## src/rtl/fp_axil_pkg.sv

```systemverilog
// Shared types and field positions for the FrontPanel-driven AXI4-Lite master.
// Covers FSM states, status/ctrl/trigger bit positions and AXI response codes.
package fp_axil_pkg;

  typedef enum logic [2:0] {
    S_IDLE,
    S_WRITE,
    S_WRESP,
    S_READ,
    S_RDATA
  } state_e;

  localparam int ST_BUSY    = 0;
  localparam int ST_RESP_LO = 1;
  localparam int ST_RESP_HI = 2;
  localparam int ST_TIMEOUT = 3;
  localparam int ST_OVERRUN = 4;
  localparam int ST_CNT_LO  = 16;
  localparam int ST_CNT_HI  = 31;

  localparam logic [1:0] RESP_OKAY   = 2'b00;
  localparam logic [1:0] RESP_SLVERR = 2'b10;

  localparam int CTRL_WRITE    = 0;
  localparam int CTRL_WSTRB_LO = 4;
  localparam int CTRL_WSTRB_HI = 7;

  localparam int TRIG_START = 0;
  localparam int TRIG_DONE  = 0;
  localparam int TRIG_ERR   = 1;

endpackage

```

## src/rtl/fp_axil_timeout.sv

```systemverilog
// Per-transaction watchdog: 16-bit counter cleared on start, counting enabled cycles.
// expired_o flags the cycle whose closing edge brings the count up to LIMIT.
module fp_axil_timeout #(
  parameter int LIMIT = 1024
) (
  input  logic clk_i,
  input  logic rst_i,
  input  logic clear_i,
  input  logic en_i,
  output logic expired_o
);

  logic [15:0] cnt_q;

  always_ff @(posedge clk_i or posedge rst_i) begin
    if (rst_i)        cnt_q <= '0;
    else if (clear_i) cnt_q <= '0;
    else if (en_i)    cnt_q <= cnt_q + 16'd1;
  end

  assign expired_o = en_i && (cnt_q == 16'(LIMIT - 1));

endmodule

```

## src/rtl/fp_axil_master.sv

```systemverilog
// Single-beat AXI4-Lite master driven by FrontPanel wire-ins/trigger-ins.
// Reports read data, response, timeout/overrun and a completion count on wire-outs.
module fp_axil_master
  import fp_axil_pkg::*;
#(
  parameter int TIMEOUT_CYCLES = 1024
) (
  input  logic        sync_clk,
  input  logic        peripheral_reset,
  input  logic [31:0] wi01_ep_dataout_addr,
  input  logic [31:0] wi02_ep_dataout_wdata,
  input  logic [31:0] wi03_ep_dataout_ctrl,
  input  logic [31:0] ti40_ep_trigger,
  output logic [31:0] to60_ep_trigger,
  output logic [31:0] wo20_ep_datain_rdata,
  output logic [31:0] wo21_ep_datain_status,
  output logic [31:0] m_axi_awaddr,
  output logic [2:0]  m_axi_awprot,
  output logic        m_axi_awvalid,
  input  logic        m_axi_awready,
  output logic [31:0] m_axi_wdata,
  output logic [3:0]  m_axi_wstrb,
  output logic        m_axi_wvalid,
  input  logic        m_axi_wready,
  input  logic [1:0]  m_axi_bresp,
  input  logic        m_axi_bvalid,
  output logic        m_axi_bready,
  output logic [31:0] m_axi_araddr,
  output logic [2:0]  m_axi_arprot,
  output logic        m_axi_arvalid,
  input  logic        m_axi_arready,
  input  logic [31:0] m_axi_rdata,
  input  logic [1:0]  m_axi_rresp,
  input  logic        m_axi_rvalid,
  output logic        m_axi_rready
);

  state_e      state_q;
  logic [29:0] addr_q;
  logic [31:0] wdata_q, rdata_q;
  logic [3:0]  wstrb_q;
  logic        awvalid_q, wvalid_q, bready_q, arvalid_q, rready_q;
  logic        aw_done_q, w_done_q;
  logic [1:0]  resp_q;
  logic        timeout_q, overrun_q, done_q, err_q;
  logic [15:0] count_q;

  logic busy, start, start_ok, expired;
  logic aw_done_d, w_done_d, ar_hs, b_hs, r_hs;

  assign busy     = (state_q != S_IDLE);
  assign start    = ti40_ep_trigger[TRIG_START];
  assign start_ok = start && !busy;

  assign aw_done_d = aw_done_q || (awvalid_q && m_axi_awready);
  assign w_done_d  = w_done_q  || (wvalid_q  && m_axi_wready);
  assign ar_hs     = arvalid_q && m_axi_arready;
  assign b_hs      = bready_q  && m_axi_bvalid;
  assign r_hs      = rready_q  && m_axi_rvalid;

  fp_axil_timeout #(.LIMIT(TIMEOUT_CYCLES)) u_timeout (
    .clk_i     (sync_clk),
    .rst_i     (peripheral_reset),
    .clear_i   (start_ok),
    .en_i      (busy),
    .expired_o (expired)
  );

  always_ff @(posedge sync_clk or posedge peripheral_reset) begin
    if (peripheral_reset) begin
      state_q   <= S_IDLE;
      addr_q    <= '0;
      wdata_q   <= '0;
      wstrb_q   <= '0;
      awvalid_q <= 1'b0;
      wvalid_q  <= 1'b0;
      bready_q  <= 1'b0;
      arvalid_q <= 1'b0;
      rready_q  <= 1'b0;
      aw_done_q <= 1'b0;
      w_done_q  <= 1'b0;
      rdata_q   <= '0;
      resp_q    <= RESP_OKAY;
      timeout_q <= 1'b0;
      overrun_q <= 1'b0;
      count_q   <= '0;
      done_q    <= 1'b0;
      err_q     <= 1'b0;
    end else begin
      done_q <= 1'b0;
      err_q  <= 1'b0;
      if (start && busy) overrun_q <= 1'b1;
      case (state_q)
        S_IDLE: if (start) begin
          addr_q    <= wi01_ep_dataout_addr[31:2];
          wdata_q   <= wi02_ep_dataout_wdata;
          wstrb_q   <= wi03_ep_dataout_ctrl[CTRL_WSTRB_HI:CTRL_WSTRB_LO];
          timeout_q <= 1'b0;
          overrun_q <= 1'b0;
          aw_done_q <= 1'b0;
          w_done_q  <= 1'b0;
          state_q   <= wi03_ep_dataout_ctrl[CTRL_WRITE] ? S_WRITE : S_READ;
        end
        // Valids rise on the first WRITE cycle and each falls on its own handshake.
        S_WRITE: begin
          aw_done_q <= aw_done_d;
          w_done_q  <= w_done_d;
          awvalid_q <= !aw_done_d;
          wvalid_q  <= !w_done_d;
          if (aw_done_d && w_done_d) begin
            bready_q <= 1'b1;
            state_q  <= S_WRESP;
          end
        end
        S_WRESP: if (b_hs) begin
          bready_q <= 1'b0;
          resp_q   <= m_axi_bresp;
          done_q   <= 1'b1;
          err_q    <= (m_axi_bresp != RESP_OKAY);
          count_q  <= count_q + 16'd1;
          state_q  <= S_IDLE;
        end
        S_READ: begin
          arvalid_q <= !ar_hs;
          if (ar_hs) begin
            rready_q <= 1'b1;
            state_q  <= S_RDATA;
          end
        end
        S_RDATA: if (r_hs) begin
          rready_q <= 1'b0;
          rdata_q  <= m_axi_rdata;
          resp_q   <= m_axi_rresp;
          done_q   <= 1'b1;
          err_q    <= (m_axi_rresp != RESP_OKAY);
          count_q  <= count_q + 16'd1;
          state_q  <= S_IDLE;
        end
        default: state_q <= S_IDLE;
      endcase
      // A completing handshake on the expiry edge wins over the abort.
      if (expired && !(b_hs || r_hs)) begin
        awvalid_q <= 1'b0;
        wvalid_q  <= 1'b0;
        bready_q  <= 1'b0;
        arvalid_q <= 1'b0;
        rready_q  <= 1'b0;
        timeout_q <= 1'b1;
        done_q    <= 1'b0;
        err_q     <= 1'b1;
        state_q   <= S_IDLE;
      end
    end
  end

  always_comb begin
    wo21_ep_datain_status                       = '0;
    wo21_ep_datain_status[ST_BUSY]              = busy;
    wo21_ep_datain_status[ST_RESP_HI:ST_RESP_LO] = resp_q;
    wo21_ep_datain_status[ST_TIMEOUT]           = timeout_q;
    wo21_ep_datain_status[ST_OVERRUN]           = overrun_q;
    wo21_ep_datain_status[ST_CNT_HI:ST_CNT_LO]  = count_q;
    to60_ep_trigger                             = '0;
    to60_ep_trigger[TRIG_DONE]                  = done_q;
    to60_ep_trigger[TRIG_ERR]                   = err_q;
  end

  assign wo20_ep_datain_rdata = rdata_q;
  assign m_axi_awaddr  = {addr_q, 2'b00};
  assign m_axi_araddr  = {addr_q, 2'b00};
  assign m_axi_awprot  = 3'b000;
  assign m_axi_arprot  = 3'b000;
  assign m_axi_awvalid = awvalid_q;
  assign m_axi_wdata   = wdata_q;
  assign m_axi_wstrb   = wstrb_q;
  assign m_axi_wvalid  = wvalid_q;
  assign m_axi_bready  = bready_q;
  assign m_axi_arvalid = arvalid_q;
  assign m_axi_rready  = rready_q;

  logic unused_bits;
  assign unused_bits = ^{wi01_ep_dataout_addr[1:0],
                         wi03_ep_dataout_ctrl[31:CTRL_WSTRB_HI+1],
                         wi03_ep_dataout_ctrl[CTRL_WSTRB_LO-1:CTRL_WRITE+1],
                         ti40_ep_trigger[31:TRIG_START+1]};

endmodule

```

## config.mk

```make
export PLATFORM = ihp-sg13g2
export DESIGN_NAME = fp_axil_master
export DESIGN_NICKNAME = d
export VERILOG_FILES = /design/src/rtl/fp_axil_pkg.sv /design/src/rtl/fp_axil_timeout.sv /design/src/rtl/fp_axil_master.sv
export SDC_FILE = /design/constraint.sdc
export NUM_CORES = 1
export LEC_CHECK = 0
export BUFFER_PORTS_ARGS = -buffer_cell sg13g2_buf_2
export CORE_MARGIN = 20
export CORE_UTILIZATION = 45
export CTS_BUF_LIST = sg13g2_buf_16
export DETAILED_ROUTE_END_ITERATION = 8
export PLACE_DENSITY = 0.89
export SLEW_MARGIN = 10
export SYNTH_ARGS = -nofsm -noshare
export SYNTH_HDL_FRONTEND = slang
export SYNTH_SLANG_ARGS = --single-unit
```

## constraint.sdc

```tcl
create_clock -name sync_clk -period 4.1 [get_ports sync_clk]
set_input_delay 0.205 -clock sync_clk [delete_from_list [all_inputs] [get_ports sync_clk]]
set_output_delay 0.205 -clock sync_clk [all_outputs]
set_load 0.1 [all_outputs]
```

======== After elaboration in Yosys (flattened, before gate mapping) ========
Index checks and enable logic that the tools add are counted.
Widths: inputs -> output; s select.
storage, ports and cells
  register bits after elaboration ......... 146
  output and inout port bits .............. 207
operators by class
  eq/ne operators ......................... 13
  reduce and logical (&&, ||, !) cells .... 39
  add/sub/neg operators ................... 2
  multiplexer cells ....................... 46
operators with widths
  operator               number
  $mux 16                4
  $add 16x1->16 const B  2
  $pmux 16 s2            1
  $mux 1                 24
  $mux 3                 6
  $reduce_bool 2->1      9
  $eq 16x10->1 const B   1
  $ne 3x3->1 const B     5
  $pmux 3 s5             1
  $pmux 1 s2             6
  $logic_and 1x1->1      10
  $reduce_and 3->1       3
  $reduce_bool 3->1      3
  $reduce_and 2->1       4
  $eq 3x2->1 const B     2
  $mux 2                 3
  $ne 2x2->1 const B     3
  $logic_not 1->1        5
  $reduce_and 5->1       1
  $pmux 2 s2             1
  $eq 3x1->1 const B     1
  $eq 3x3->1 const B     1
  $logic_not 3->1        1
  $logic_or 1x1->1       3

======== Depth between registers and ports, before layout ========
Gate-level depths: netlist of run 1.
  depth after elaboration ................. 6
  depth in mapped cells ................... 9
  depth with buffers taken out ............ 5

======== Hierarchy ========
From an unflattened synthesis of run 1, not the netlist that was laid out.
second synthesis, totals
  cells, all modules ...................... 529
  area, all modules ....................... 11610.3 µm²
by module, submodules not included
  module           times used  seq. area each (µm²)  area each (µm²)  cells an instance
  fp_axil_master   1           6368.5                10196.9          451
  fp_axil_timeout  1           783.8                 1413.4           78

======== Worst setup path after synthesis of run 1 ========
Ideal clock, no wire load.
  kind .................................... reg-to-reg
  start ................................... register bready_q, in the netlist m_axi_bready
  end ..................................... register count_q[5]
  stages on the path, launching flop included .. 7
  library setup time ...................... 137 ps
  slack ................................... 2632 ps
  arrival ................................. 1332 ps
  cells stage by stage .................... dfrbpq_1 nand3b_1 nor3_1 or2_1 buf_2 and4_1 xor2_1
between the ends
  cells in the longest elaborated chain, start to end .. 3
RTL lines
  item                        RTL line               source
  start, declared             fp_axil_master.sv:42   logic awvalid_q, wvalid_q, bready_q, arvalid_q, rready_q;
  start signal, assigned      fp_axil_master.sv:77   bready_q <= 1'b0;
  start signal, assigned      fp_axil_master.sv:111  bready_q <= 1'b1;
  start signal, assigned      fp_axil_master.sv:116  bready_q <= 1'b0;
  $logic_and 1x1->1           fp_axil_master.sv:58   assign b_hs = bready_q && m_axi_bvalid;
  $ne 2x2->1 (no line)        --
  $reduce_and 3->1 (no line)  --
  end signal, assigned        fp_axil_master.sv:120  count_q <= count_q + 16'd1;
  end signal, assigned        fp_axil_master.sv:136  count_q <= count_q + 16'd1;
  end, declared               fp_axil_master.sv:46   logic [15:0] count_q;
No other way between the ends.
A chain may end at the register's enable or synchronous reset.

======== Final worst setup path of run 1 ========
  start ................................... register state_q[2]
  end ..................................... register wstrb_q[0], in the netlist m_axi_wstrb[0]
between the ends
  cells in the longest elaborated chain, start to end .. 2
RTL lines
  item                        RTL line               source
  start, declared             fp_axil_master.sv:38   state_e state_q;
  start signal, assigned      fp_axil_master.sv:102  state_q <= wi03_ep_dataout_ctrl[CTRL_WRITE] ? S_WRITE : S_READ;
  $logic_not 3->1             fp_axil_master.sv:93   case (state_q)
  $reduce_and 2->1 (no line)  --
  end signal, assigned        fp_axil_master.sv:97   wstrb_q <= wi03_ep_dataout_ctrl[CTRL_WSTRB_HI:CTRL_WSTRB_LO];
  end, declared               fp_axil_master.sv:41   logic [3:0] wstrb_q;
No other way between the ends.

==> results of run 1 <==
## metrics by stage
step	hold WS [ns]	std cells	power (µW)	cell area [µm²]	util, %
after floorplan	0.276	581	5740	11900	-
after global placement	0.267	784	6330	13800	55.8
after detailed placement	0.279	784	6370	13800	55.8
after CTS	0.0927	847	8750	16100	65.1
after global routing	0.0860	847	8950	16100	65.1
final	0.118	847	8730	16100	65.1
## logic make-up (layout without fill, tap and decap cells)
group | after synthesis | after routing | share of synthesized area, %
AOI/OAI and AO/OA | 40 | 40 | 3.28
muxes | 105 | 105 | 16.5
buffers and inverters | 122 | 388 | 7.91
other | 1 | 51 | 0.0630
xor gates and xnor gates | 18 | 18 | 2.27
and+or+nand+nor | 99 | 99 | 7.85
DFF | 146 | 146 | 62.1
## metal layers
layer / vias to the layer above / wire length, µm / global-route usage (%) / part of all wire [%]
Metal1: 2413 / - / - / -
Metal5: - / 4 / 0 / 0.014
Metal2: 2143 / 15200 / 22.9 / 54
Metal3: 67 / 12700 / 14.3 / 45
Metal4: 2 / 396 / 0.168 / 1.4
## worst max path at each step
stage | startpoint | to | slack [ns] | cells past startpoint
after floorplan | peripheral_reset | addr_q[0]$_DFFE_PP0P_ | 1.20 | 1
after global routing | state_q[2]$_DFFE_PP0P_ | m_axi_wstrb[0]$_DFFE_PP0P_ | 1.95 | 8
final | state_q[2]$_DFFE_PP0P_ | m_axi_wstrb[0]$_DFFE_PP0P_ | 2.08 | 8
after detailed placement | state_q[2]$_DFFE_PP0P_ | addr_q[27]$_DFFE_PP0P_ | 2.10 | 8
after CTS | state_q[2]$_DFFE_PP0P_ | m_axi_wstrb[0]$_DFFE_PP0P_ | 2.06 | 8
after global placement | state_q[2]$_DFFE_PP0P_ | addr_q[22]$_DFFE_PP0P_ | 2.17 | 8
## area by class of cell
type | instances | area, µm² | share of cell area, %
clock buffer | 49 | 2220 | 13.8
clock inverter | 14 | 76.2 | 0.474
inverter | 15 | 83.5 | 0.519
multi-input combinational | 262 | 3450 | 21.4
sequential | 146 | 7150 | 44.5
tie | 51 | 370 | 2.30
timing repair buffer | 310 | 2730 | 17.0
## cells in the final DEF, fill, tap and decap left out, drive strengths merged, types with 7 or more instances in the layout
master  netlist  layout
buf         107     359
dfrbpq      146     146
mux2        105     105
tielo         1      51
nand2        29      29
inv          15      29
o21ai        20      20
nand3        19      19
a21oi        16      16
nor2         12      12
xnor2        11      11
nand4         8       8
xor2          7       7
## state kept, by name (all words and copies together) (netlist names), 2 cells and up
register and cells:
resp_q 2, u_timeout.cnt_q 16, count_q 16, addr_q 30
wo20_ep_datain_rdata 32, m_axi_wdata 32, state_q 3, m_axi_wstrb 4
## where the power goes
| group | total [µW] | switching, µW | internal, µW |
|---|---|---|---|
| logic | 3490 | 2770 | 722 |
| clock network | 2340 | 600 | 1740 |
| registers | 2900 | 235 | 2670 |
==> results.toml, run 1 <==
[worst_setup_path]
cp_cell_sequence = "nor3_1, nand2_1, buf_1, buf_1, buf_1, buf_1, buf_1, mux2_1"
critPathLaunchType = "register"
reg2reg_to = "m_axi_wstrb[0]$_DFFE_PP0P_"
slowest_delay_ns = 0.25
cp-end-kind = "register"
worst_path_max_delay_cell = "nor3_1"
cpLargestDelayFamily = "buffers and inverters"
path_buf_inv = 5
crit_top_cell = "buf_1"
r2r_slack_ns = 2.08
worstPathRequired_ns = 4.26
critical_path_class = "register to register"
crit_arrival_ns = 2.17
critPathMaxFanout = 8
rr_worst_depth = 8
r2r_start = "state_q[2]$_DFFE_PP0P_"

[clock_tree]
hold_buffers = 0
cts_root_buf = "buf_16"
clock_latency_ns = 0.28
cts_tree = "done"
cts_resized = 0
cts_buffers = 49
postCtsSetupBuffers = 0
clkTransAtPathRegs_ns = 0.02
htreeDepth = 5
clk_path_buf_depth = 3
clock-sinks = 146

[logic_synthesis]
syn_area_per_cell_um2 = 21.7
yosysTopAreaCellShare_pct = 62.1
synth_top_cell_by_area = "dfrbpq_1"
synth.yosys.seq_area_share_pct = 62.1
synth_area_um2 = 11500
synth_cells = 531
synth_area_leaders = "dfrbpq_1 62%, mux2_1 17%, buf_1 5.5%"
synth_cell_types = 30
synth_seq_cells = 146
ys_warn_count = 1
synth_ff_type = "dfrbpq_1"
synth_most_common_cell = "dfrbpq_1"
synth_commonest_cells = "146 x dfrbpq_1, 105 x mux2_1, 88 x buf_1, 29 x nand2_1, 20 x o21ai_1"

[timing]
slew_violations = 0
skew_ns = 0.00558
finalHoldViolations = 0
slew_headroom_pct = 75.3
fin_ws_ns = 2.08
finalSetupTns_ns = 0
period_minus_slack_ns = 2.02
drv_fanout = 1
setup_viol_count_final = 0
tightest_slew_ns = 0.618
fin_crit_sh_pct = 49.2
rsz0062_at_grt = "false"
max_freq_mhz = 496

[grt]
grt_pass1_vias = 4931
grt_max_degree = 17
grt.overflow.total = 0
grt_pass1_wl_mm = 40.1
antenna_found_initial = 0
grt_usage_pct = 9.11

[route]
wl_mm = 28.4
dr.pass1.iters = 4
drc = 0
vias_per_cell = 5.46
drt_iter0_drc = 212
vias = 4625
post_drt_wl_per_cell_um = 33.5
ant_nets = 0

[placed_design]
globalplace.congestion = 0.594
io_buffers = 266
dpl.hpwl_mm = 21.4
dp_slack_ns = 2.10

[outcome]
outcome = "finished, violations left"
violations = "max-fanout violations"

[floorplan]
die_y_um = 200
die_area_um2 = 40000
initial_core_util_pct = 46.6
core-area_um2 = 24700
tap_cells = 0
die_w_um = 200
pin_count = 378
rows = 41

[worst_hold_path]
min_path_type = "primary input to register"
hold_start = "wi01_ep_dataout_addr[21]"
holdPathEnd = "addr_q[19]$_DFFE_PP0P_"
worstHoldPathCells = 2

[finish]
area_growth_pct = 39.7
drive_gt1_share_pct = 37.7
diodes = 0
fill_cells = 1041
final_nets = 1006

[power_and_ir_drop]
ir_drop_mv = 4.10
p_leak_uw = 0.710
power_density_nw_per_um2 = 543

[flow_run]
maxCapViolCount = 0
(Power assumes the default switching activity.)
==> inputs of run 2 (changes only) <==
ABC_AREA = 1   (was not set)
clock period = 1.9 ns   (was 4.1 ns; I/O delays follow)
==> run 2 against run 1 <==
The flow still finishes with violations (max-fanout violations). Synthesized cell count increased by 5.1%. Sequential power rose by 120%. Register-to-register slack got worse by 1.9 ns. Routed wire length up 24%. Final area grew 9.6%. Clock skew increased by 0.0029 ns. Sequential share of layout area fell by 3.9 points. Critical path type unchanged.
==> results.toml, run 2 <==
[power_and_ir_drop]
p_sw_share_pct = 42.7
pwr-share-comb_pct = 41.8
p_switching_uw = 8480
seqPwrFrac_pct = 32.4
p_clk_share_pct = 25.8
ir_drop_mv = 7.79
power_density_nw_per_um2 = 1130
p_leak_uw = 0.647
internal-power_uw = 11400

[placed_design]
place_inst = 818
dpl.hpwl_mm = 22.0
io_buffers = 266
globalplace.congestion = 0.517

[clock_tree]
clkTransAtPathRegs_ns = 0.02
postCtsSetupBuffers = 0
clk_path_buf_depth = 3
htreeDepth = 5
clock-sinks = 146
cts_root_buf = "buf_16"
clock_latency_ns = 0.29
cts_tree = "done"
cts_buffers = 49

[logic_synthesis]
synth_seq_cells = 146
yosysTopAreaCellShare_pct = 62.2
synth_cell_types = 27
synth_commonest_cells = "146 x dfrbpq_1, 99 x buf_1, 98 x mux2_1, 42 x inv_1, 33 x nand2_1"
synth_most_common_cell = "dfrbpq_1"
syn_area_per_cell_um2 = 20.6
ys_warn_count = 1
synth-simple-area-share_pct = 8.90
synthMuxAreaShare_pct = 15.5
synth.yosys.seq_area_share_pct = 62.2
synth_area_um2 = 11500
synth_comb_area_leader = "multiplexers"
synth_compound_area_share_pct = 3.06
synth_ff_type = "dfrbpq_1"
synth_area_leaders = "dfrbpq_1 62%, mux2_1 15%, buf_1 6.2%"
synth_cells = 558
synth_top_cell_by_area = "dfrbpq_1"
synth_xor_area_share_pct = 1.64

[timing]
rsz0062_at_grt = "false"
slew_headroom_pct = 85.0
skew_ns = 0.00853
period_minus_slack_ns = 1.68
slew_violations = 0
max_freq_mhz = 594
finalSetupTns_ns = 0
fin_crit_sh_pct = 88.6
drv_fanout = 1
setup_viol_count_final = 0
tightest_slew_ns = 0.377
finalHoldViolations = 0

[finish]
drive_gt1_share_pct = 34.5
diodes = 0
area_growth_pct = 53.3
fill_cells = 921
layout_commonest_cell = "buf_2"
stdcell_count = 969
final_nets = 1128
seq_area_um2 = 7150
mostFrequentLayoutCells = "270 x buf_2, 146 x dfrbpq_1, 98 x mux2_1, 88 x dlygate4sd3_1, 55 x inv_1"
multi_input_area_um2 = 3340

[worst_setup_path]
r2r_start = "state_q[2]$_DFFE_PP0P_"
cp-end-kind = "register"
critPathLaunchType = "register"
worst_path_max_delay_cell = "nor3_2"
critical_path_class = "register to register"
cp_cell_sequence = "inv_1, nor3_2, nand2_1, nand2_2, nand4_1, nor3_2, nand4_1, nor3_1, nor2_1"
critPathMaxFanout = 6
crit_arrival_ns = 1.85
worstSetupStartpoint = "state_q[2]$_DFFE_PP0P_"
worstPathRequired_ns = 2.06
slowest_delay_ns = 0.24

[grt]
antenna_found_initial = 0
grtUsagemetal3_pct = 14.4
metal2_usage_pct = 30.6
grt_usage_pct = 10.9
grt_pass1_vias = 5462
busiest_layer = "Metal2"
grt.overflow.total = 0
grt_max_degree = 17
grt_pass1_wl_mm = 47.2
grtUsagemetal4_pct = 0.750

[route]
vias = 5641
drt_iter0_drc = 395
vias_per_cell = 5.82
ant_nets = 0
post_drt_wl_per_cell_um = 36.2
dr.pass1.iters = 5
drc = 0
wl_mm = 35.1

[floorplan]
initial_core_util_pct = 46.6
core-area_um2 = 24700
die_y_um = 200
rows = 41
die_area_um2 = 40000
die_w_um = 200
tap_cells = 0
pin_count = 378

[worst_hold_path]
hold_start = "wi02_ep_dataout_wdata[22]"
min_path_type = "primary input to register"

[flow_run]
maxCapViolCount = 0

[outcome]
violations = "max-fanout violations"
outcome = "finished, violations left"
-- run 2: worst max-delay path, delay by kind of cell, from the launching register on --
family	cells	cell delay, ns
and+or+nand+nor	8	1.29
buffers and inverters	1	0.07
DFF	1	0.21
-- run 2: final cells by class --
class,instances,share of cell area [%]
sequential,146,40.6
timing repair buffer,400,24.0
multi-input combinational,266,19.0
clock buffer,49,12.6
tie,51,2.10
inverter,43,1.35
clock inverter,14,0.432
-- run 2: path summary, 6_finish.rpt --
kind	cells after the start	slack (ns)	end
worst min-delay path	2	0.02	m_axi_wdata[22]$_DFFE_PP0P_
worst min register to register	1	0.29	count_q[3]$_DFFE_PP0P_
min in group asynchronous	3	0.26	m_axi_wstrb[2]$_DFFE_PP0P_
max in group asynchronous	5	1.10	wo20_ep_datain_rdata[25]$_DFFE_PP0P_
worst max-delay path	9	0.22	count_q[15]$_DFFE_PP0P_
worst max register to register	9	0.22	count_q[15]$_DFFE_PP0P_
-- run 2: cells by family (layout without fill, tap and decap cells) --
group / count (synthesis) / after routing
AOI/OAI and AO/OA: 38 / 38
xor gates and xnor gates: 13 / 13
buffers and inverters: 145 / 506
DFF: 146 / 146
muxes: 98 / 98
other: 1 / 51
and+or+nand+nor: 117 / 117
-- run 2: metrics by stage --
step                      cell area, µm²  power, µW  utilization [%]  hold slack [ns]  worst slack (ns)
final                              17600      19900             71.4           0.0222             0.216
after floorplan                    11900      12800                -            0.211             0.264
after CTS                          17500      19600             70.8          0.00102             0.232
after global routing               17600      20300             71.4          0.00116            0.0114
after detailed placement           13900      14300             56.3            0.283             0.289
after global placement             13900      14200             56.3            0.277             0.366
-- run 2: what timing repair did --
item	CTS	global route
hold buffers	79	9
gates resized for setup	0	0
hold endpoints to repair	79	9
-- run 2: power by group through the flow --
stage	Sequential, µW	Clock [µW]	Combinational, µW
final	6440	5120	8300
after global routing	6510	5280	8530
after CTS	6340	5080	8170
after detailed placement	6340	0	8000
after global placement	6280	0	7950
after floorplan	10100	0	2770
-- run 2: metal layers --
metal	vias to the layer above	wire, µm
Metal1	2640	-
Metal2	2777	20100
Metal3	224	13300
Metal4	0	1700
Metal5	-	0
==> inputs of run 3 (changes only) <==
CORE_MARGIN = not set   (was 20)
==> run 3 against run 2 <==
The flow still finishes with violations (max-fanout violations). Cell count rose by 0.10%. Die area down 4.9%. Via count fell by 2.7%. Critical endpoint is now wo20_ep_datain_rdata[22]$_DFFE_PP0P_. Largest cell class unchanged.
==> results.toml, run 3 (same netlist as run 2, synthesis figures left out) <==
[outcome]
outcome = "finished, violations left"
violations = "max-fanout violations"

[power_and_ir_drop]
power_uw = 19800
power_density_nw_per_um2 = 1120
ir_drop_mv = 8.19
p_leak_uw = 0.657

[worst_setup_path]
critical_path_class = "register to register"
slowest_delay_ns = 0.23
crit_arrival_ns = 1.87
critPathLaunchType = "register"
worstPathRequired_ns = 2.06
cp-end-kind = "register"
cp_cell_sequence = "inv_1, nor3_2, nand2_1, buf_1, buf_1, buf_1, buf_1, mux2_1"
worst_path_max_delay_cell = "buf_1"
crit_top_cell = "buf_1"
critPathMaxFanout = 8

[clock_tree]
cts_root_buf = "buf_16"
clock_latency_ns = 0.29
clock-sinks = 146
clkTransAtPathRegs_ns = 0.02
cts_buffers = 49
htreeDepth = 5
clk_path_buf_depth = 3
postCtsSetupBuffers = 0
cts_tree = "done"
cts_resized = 0

[timing]
slew_headroom_pct = 88.9
setup_viol_count_final = 0
rsz0062_at_grt = "false"
whs_ns = 0.0150
finalSetupTns_ns = 0
fin_ws_ns = 0.191
finalHoldViolations = 0
fin_crit_sh_pct = 89.9
period_minus_slack_ns = 1.71
drv_fanout = 1
max_freq_mhz = 585
tightest_slew_ns = 0.277
slew_violations = 0
skew_ns = 0.0107

[floorplan]
die_area_um2 = 38000
rows = 41
initial_core_util_pct = 46.6
pin_count = 378
tap_cells = 0
core-area_um2 = 24700
die_w_um = 195
die_y_um = 195

[placed_design]
place_area_um2 = 13900
io_buffers = 266
dpl.hpwl_mm = 21.2
globalplace.congestion = 0.607
dp_slack_ns = 0.277

[finish]
layout_commonest_cell = "buf_2"
stdcell_area_um2 = 17600
mostFrequentLayoutCells = "274 x buf_2, 146 x dfrbpq_1, 98 x mux2_1, 85 x dlygate4sd3_1, 55 x inv_1"
diodes = 0
final_nets = 1129
area_growth_pct = 53.2
drive_gt1_share_pct = 34.8

[grt]
grt_max_degree = 17
antenna_found_initial = 0
grt.overflow.total = 0
grt_pass1_vias = 5643
grt_pass1_wl_mm = 47.7
grt_usage_pct = 11.3

[worst_hold_path]
min_path_type = "primary input to register"

[route]
metal4WireLength_mm = 1.17
ant_nets = 0
wl_metal3_mm = 13.2
drt_iter0_drc = 304
vias = 5490
wl_mm = 33.5
drc = 0
dr.pass1.iters = 4
wl_metal2_mm = 19.1
post_drt_wl_per_cell_um = 34.5
vias_per_cell = 5.66

[flow_run]
maxCapViolCount = 0
run 3: changes by cell type in the layout (fill, tap and decap cells not counted), sizes merged:
cell / change
buf: +4
dlygate4sd3: -3
run 3: critical path, delay by kind of cell, from the launching register on:
family	cells	cell delay [ns]
buf+inv	5	0.86
simple gates	2	0.32
flops	1	0.21
mux	1	0.19
run 3: final timing paths:
| path | start | endpoint | slack, ns | depth (start not counted) |
|---|---|---|---|---|
| max | state_q[2]$_DFFE_PP0P_ | wo20_ep_datain_rdata[22]$_DFFE_PP0P_ | 0.19 | 8 |
| min | wi02_ep_dataout_wdata[14] | m_axi_wdata[14]$_DFFE_PP0P_ | 0.02 | 2 |
| max reg2reg | state_q[2]$_DFFE_PP0P_ | wo20_ep_datain_rdata[22]$_DFFE_PP0P_ | 0.19 | 8 |
| min reg2reg | count_q[1]$_DFFE_PP0P_ | count_q[1]$_DFFE_PP0P_ | 0.29 | 1 |
| max in group asynchronous | peripheral_reset | addr_q[1]$_DFFE_PP0P_ | 1.09 | 5 |
| min in group asynchronous | peripheral_reset | state_q[1]$_DFFE_PP0P_ | 0.20 | 3 |
run 3: metrics by stage:
| stage | cells | util [%] |
|---|---|---|
| after CTS | 959 | 70.7 |
| after global placement | 822 | 56.5 |
| after floorplan | 608 | - |
| after global routing | 970 | 71.4 |
| after detailed placement | 822 | 56.5 |
| final | 970 | 71.4 |
run 3: cell type report:
class                   instances  area [µm²]
clock buffers                  49        2220
clock inverters                14        76.2
fillers                       894        7070
inverters                      43         238
multi-input cells             266        3340
flip-flops and latches        146        7150
tie cells                      51         370
repair buffers                401        4230
run 3: per-layer routing:
layer | track usage, % | share of wire (%) | vias to the layer above
Metal5 | 0 | 0 | -
Metal4 | 0.545 | 3.5 | 0
Metal3 | 15.9 | 39 | 158
Metal2 | 30.5 | 57 | 2683
Metal1 | - | - | 2649
run 3: what timing repair did:
item | CTS | global route
hold buffers | 74 | 11
hold endpoints to repair | 74 | 11
endpoints found under the setup margin | 0 | 0
run 3: where the power goes:
part,internal (µW),total [µW],switching [µW]
combinational,1790,8290,6500
clock,3750,5120,1360
sequential,5850,6420,568
total,11400,19800,8430
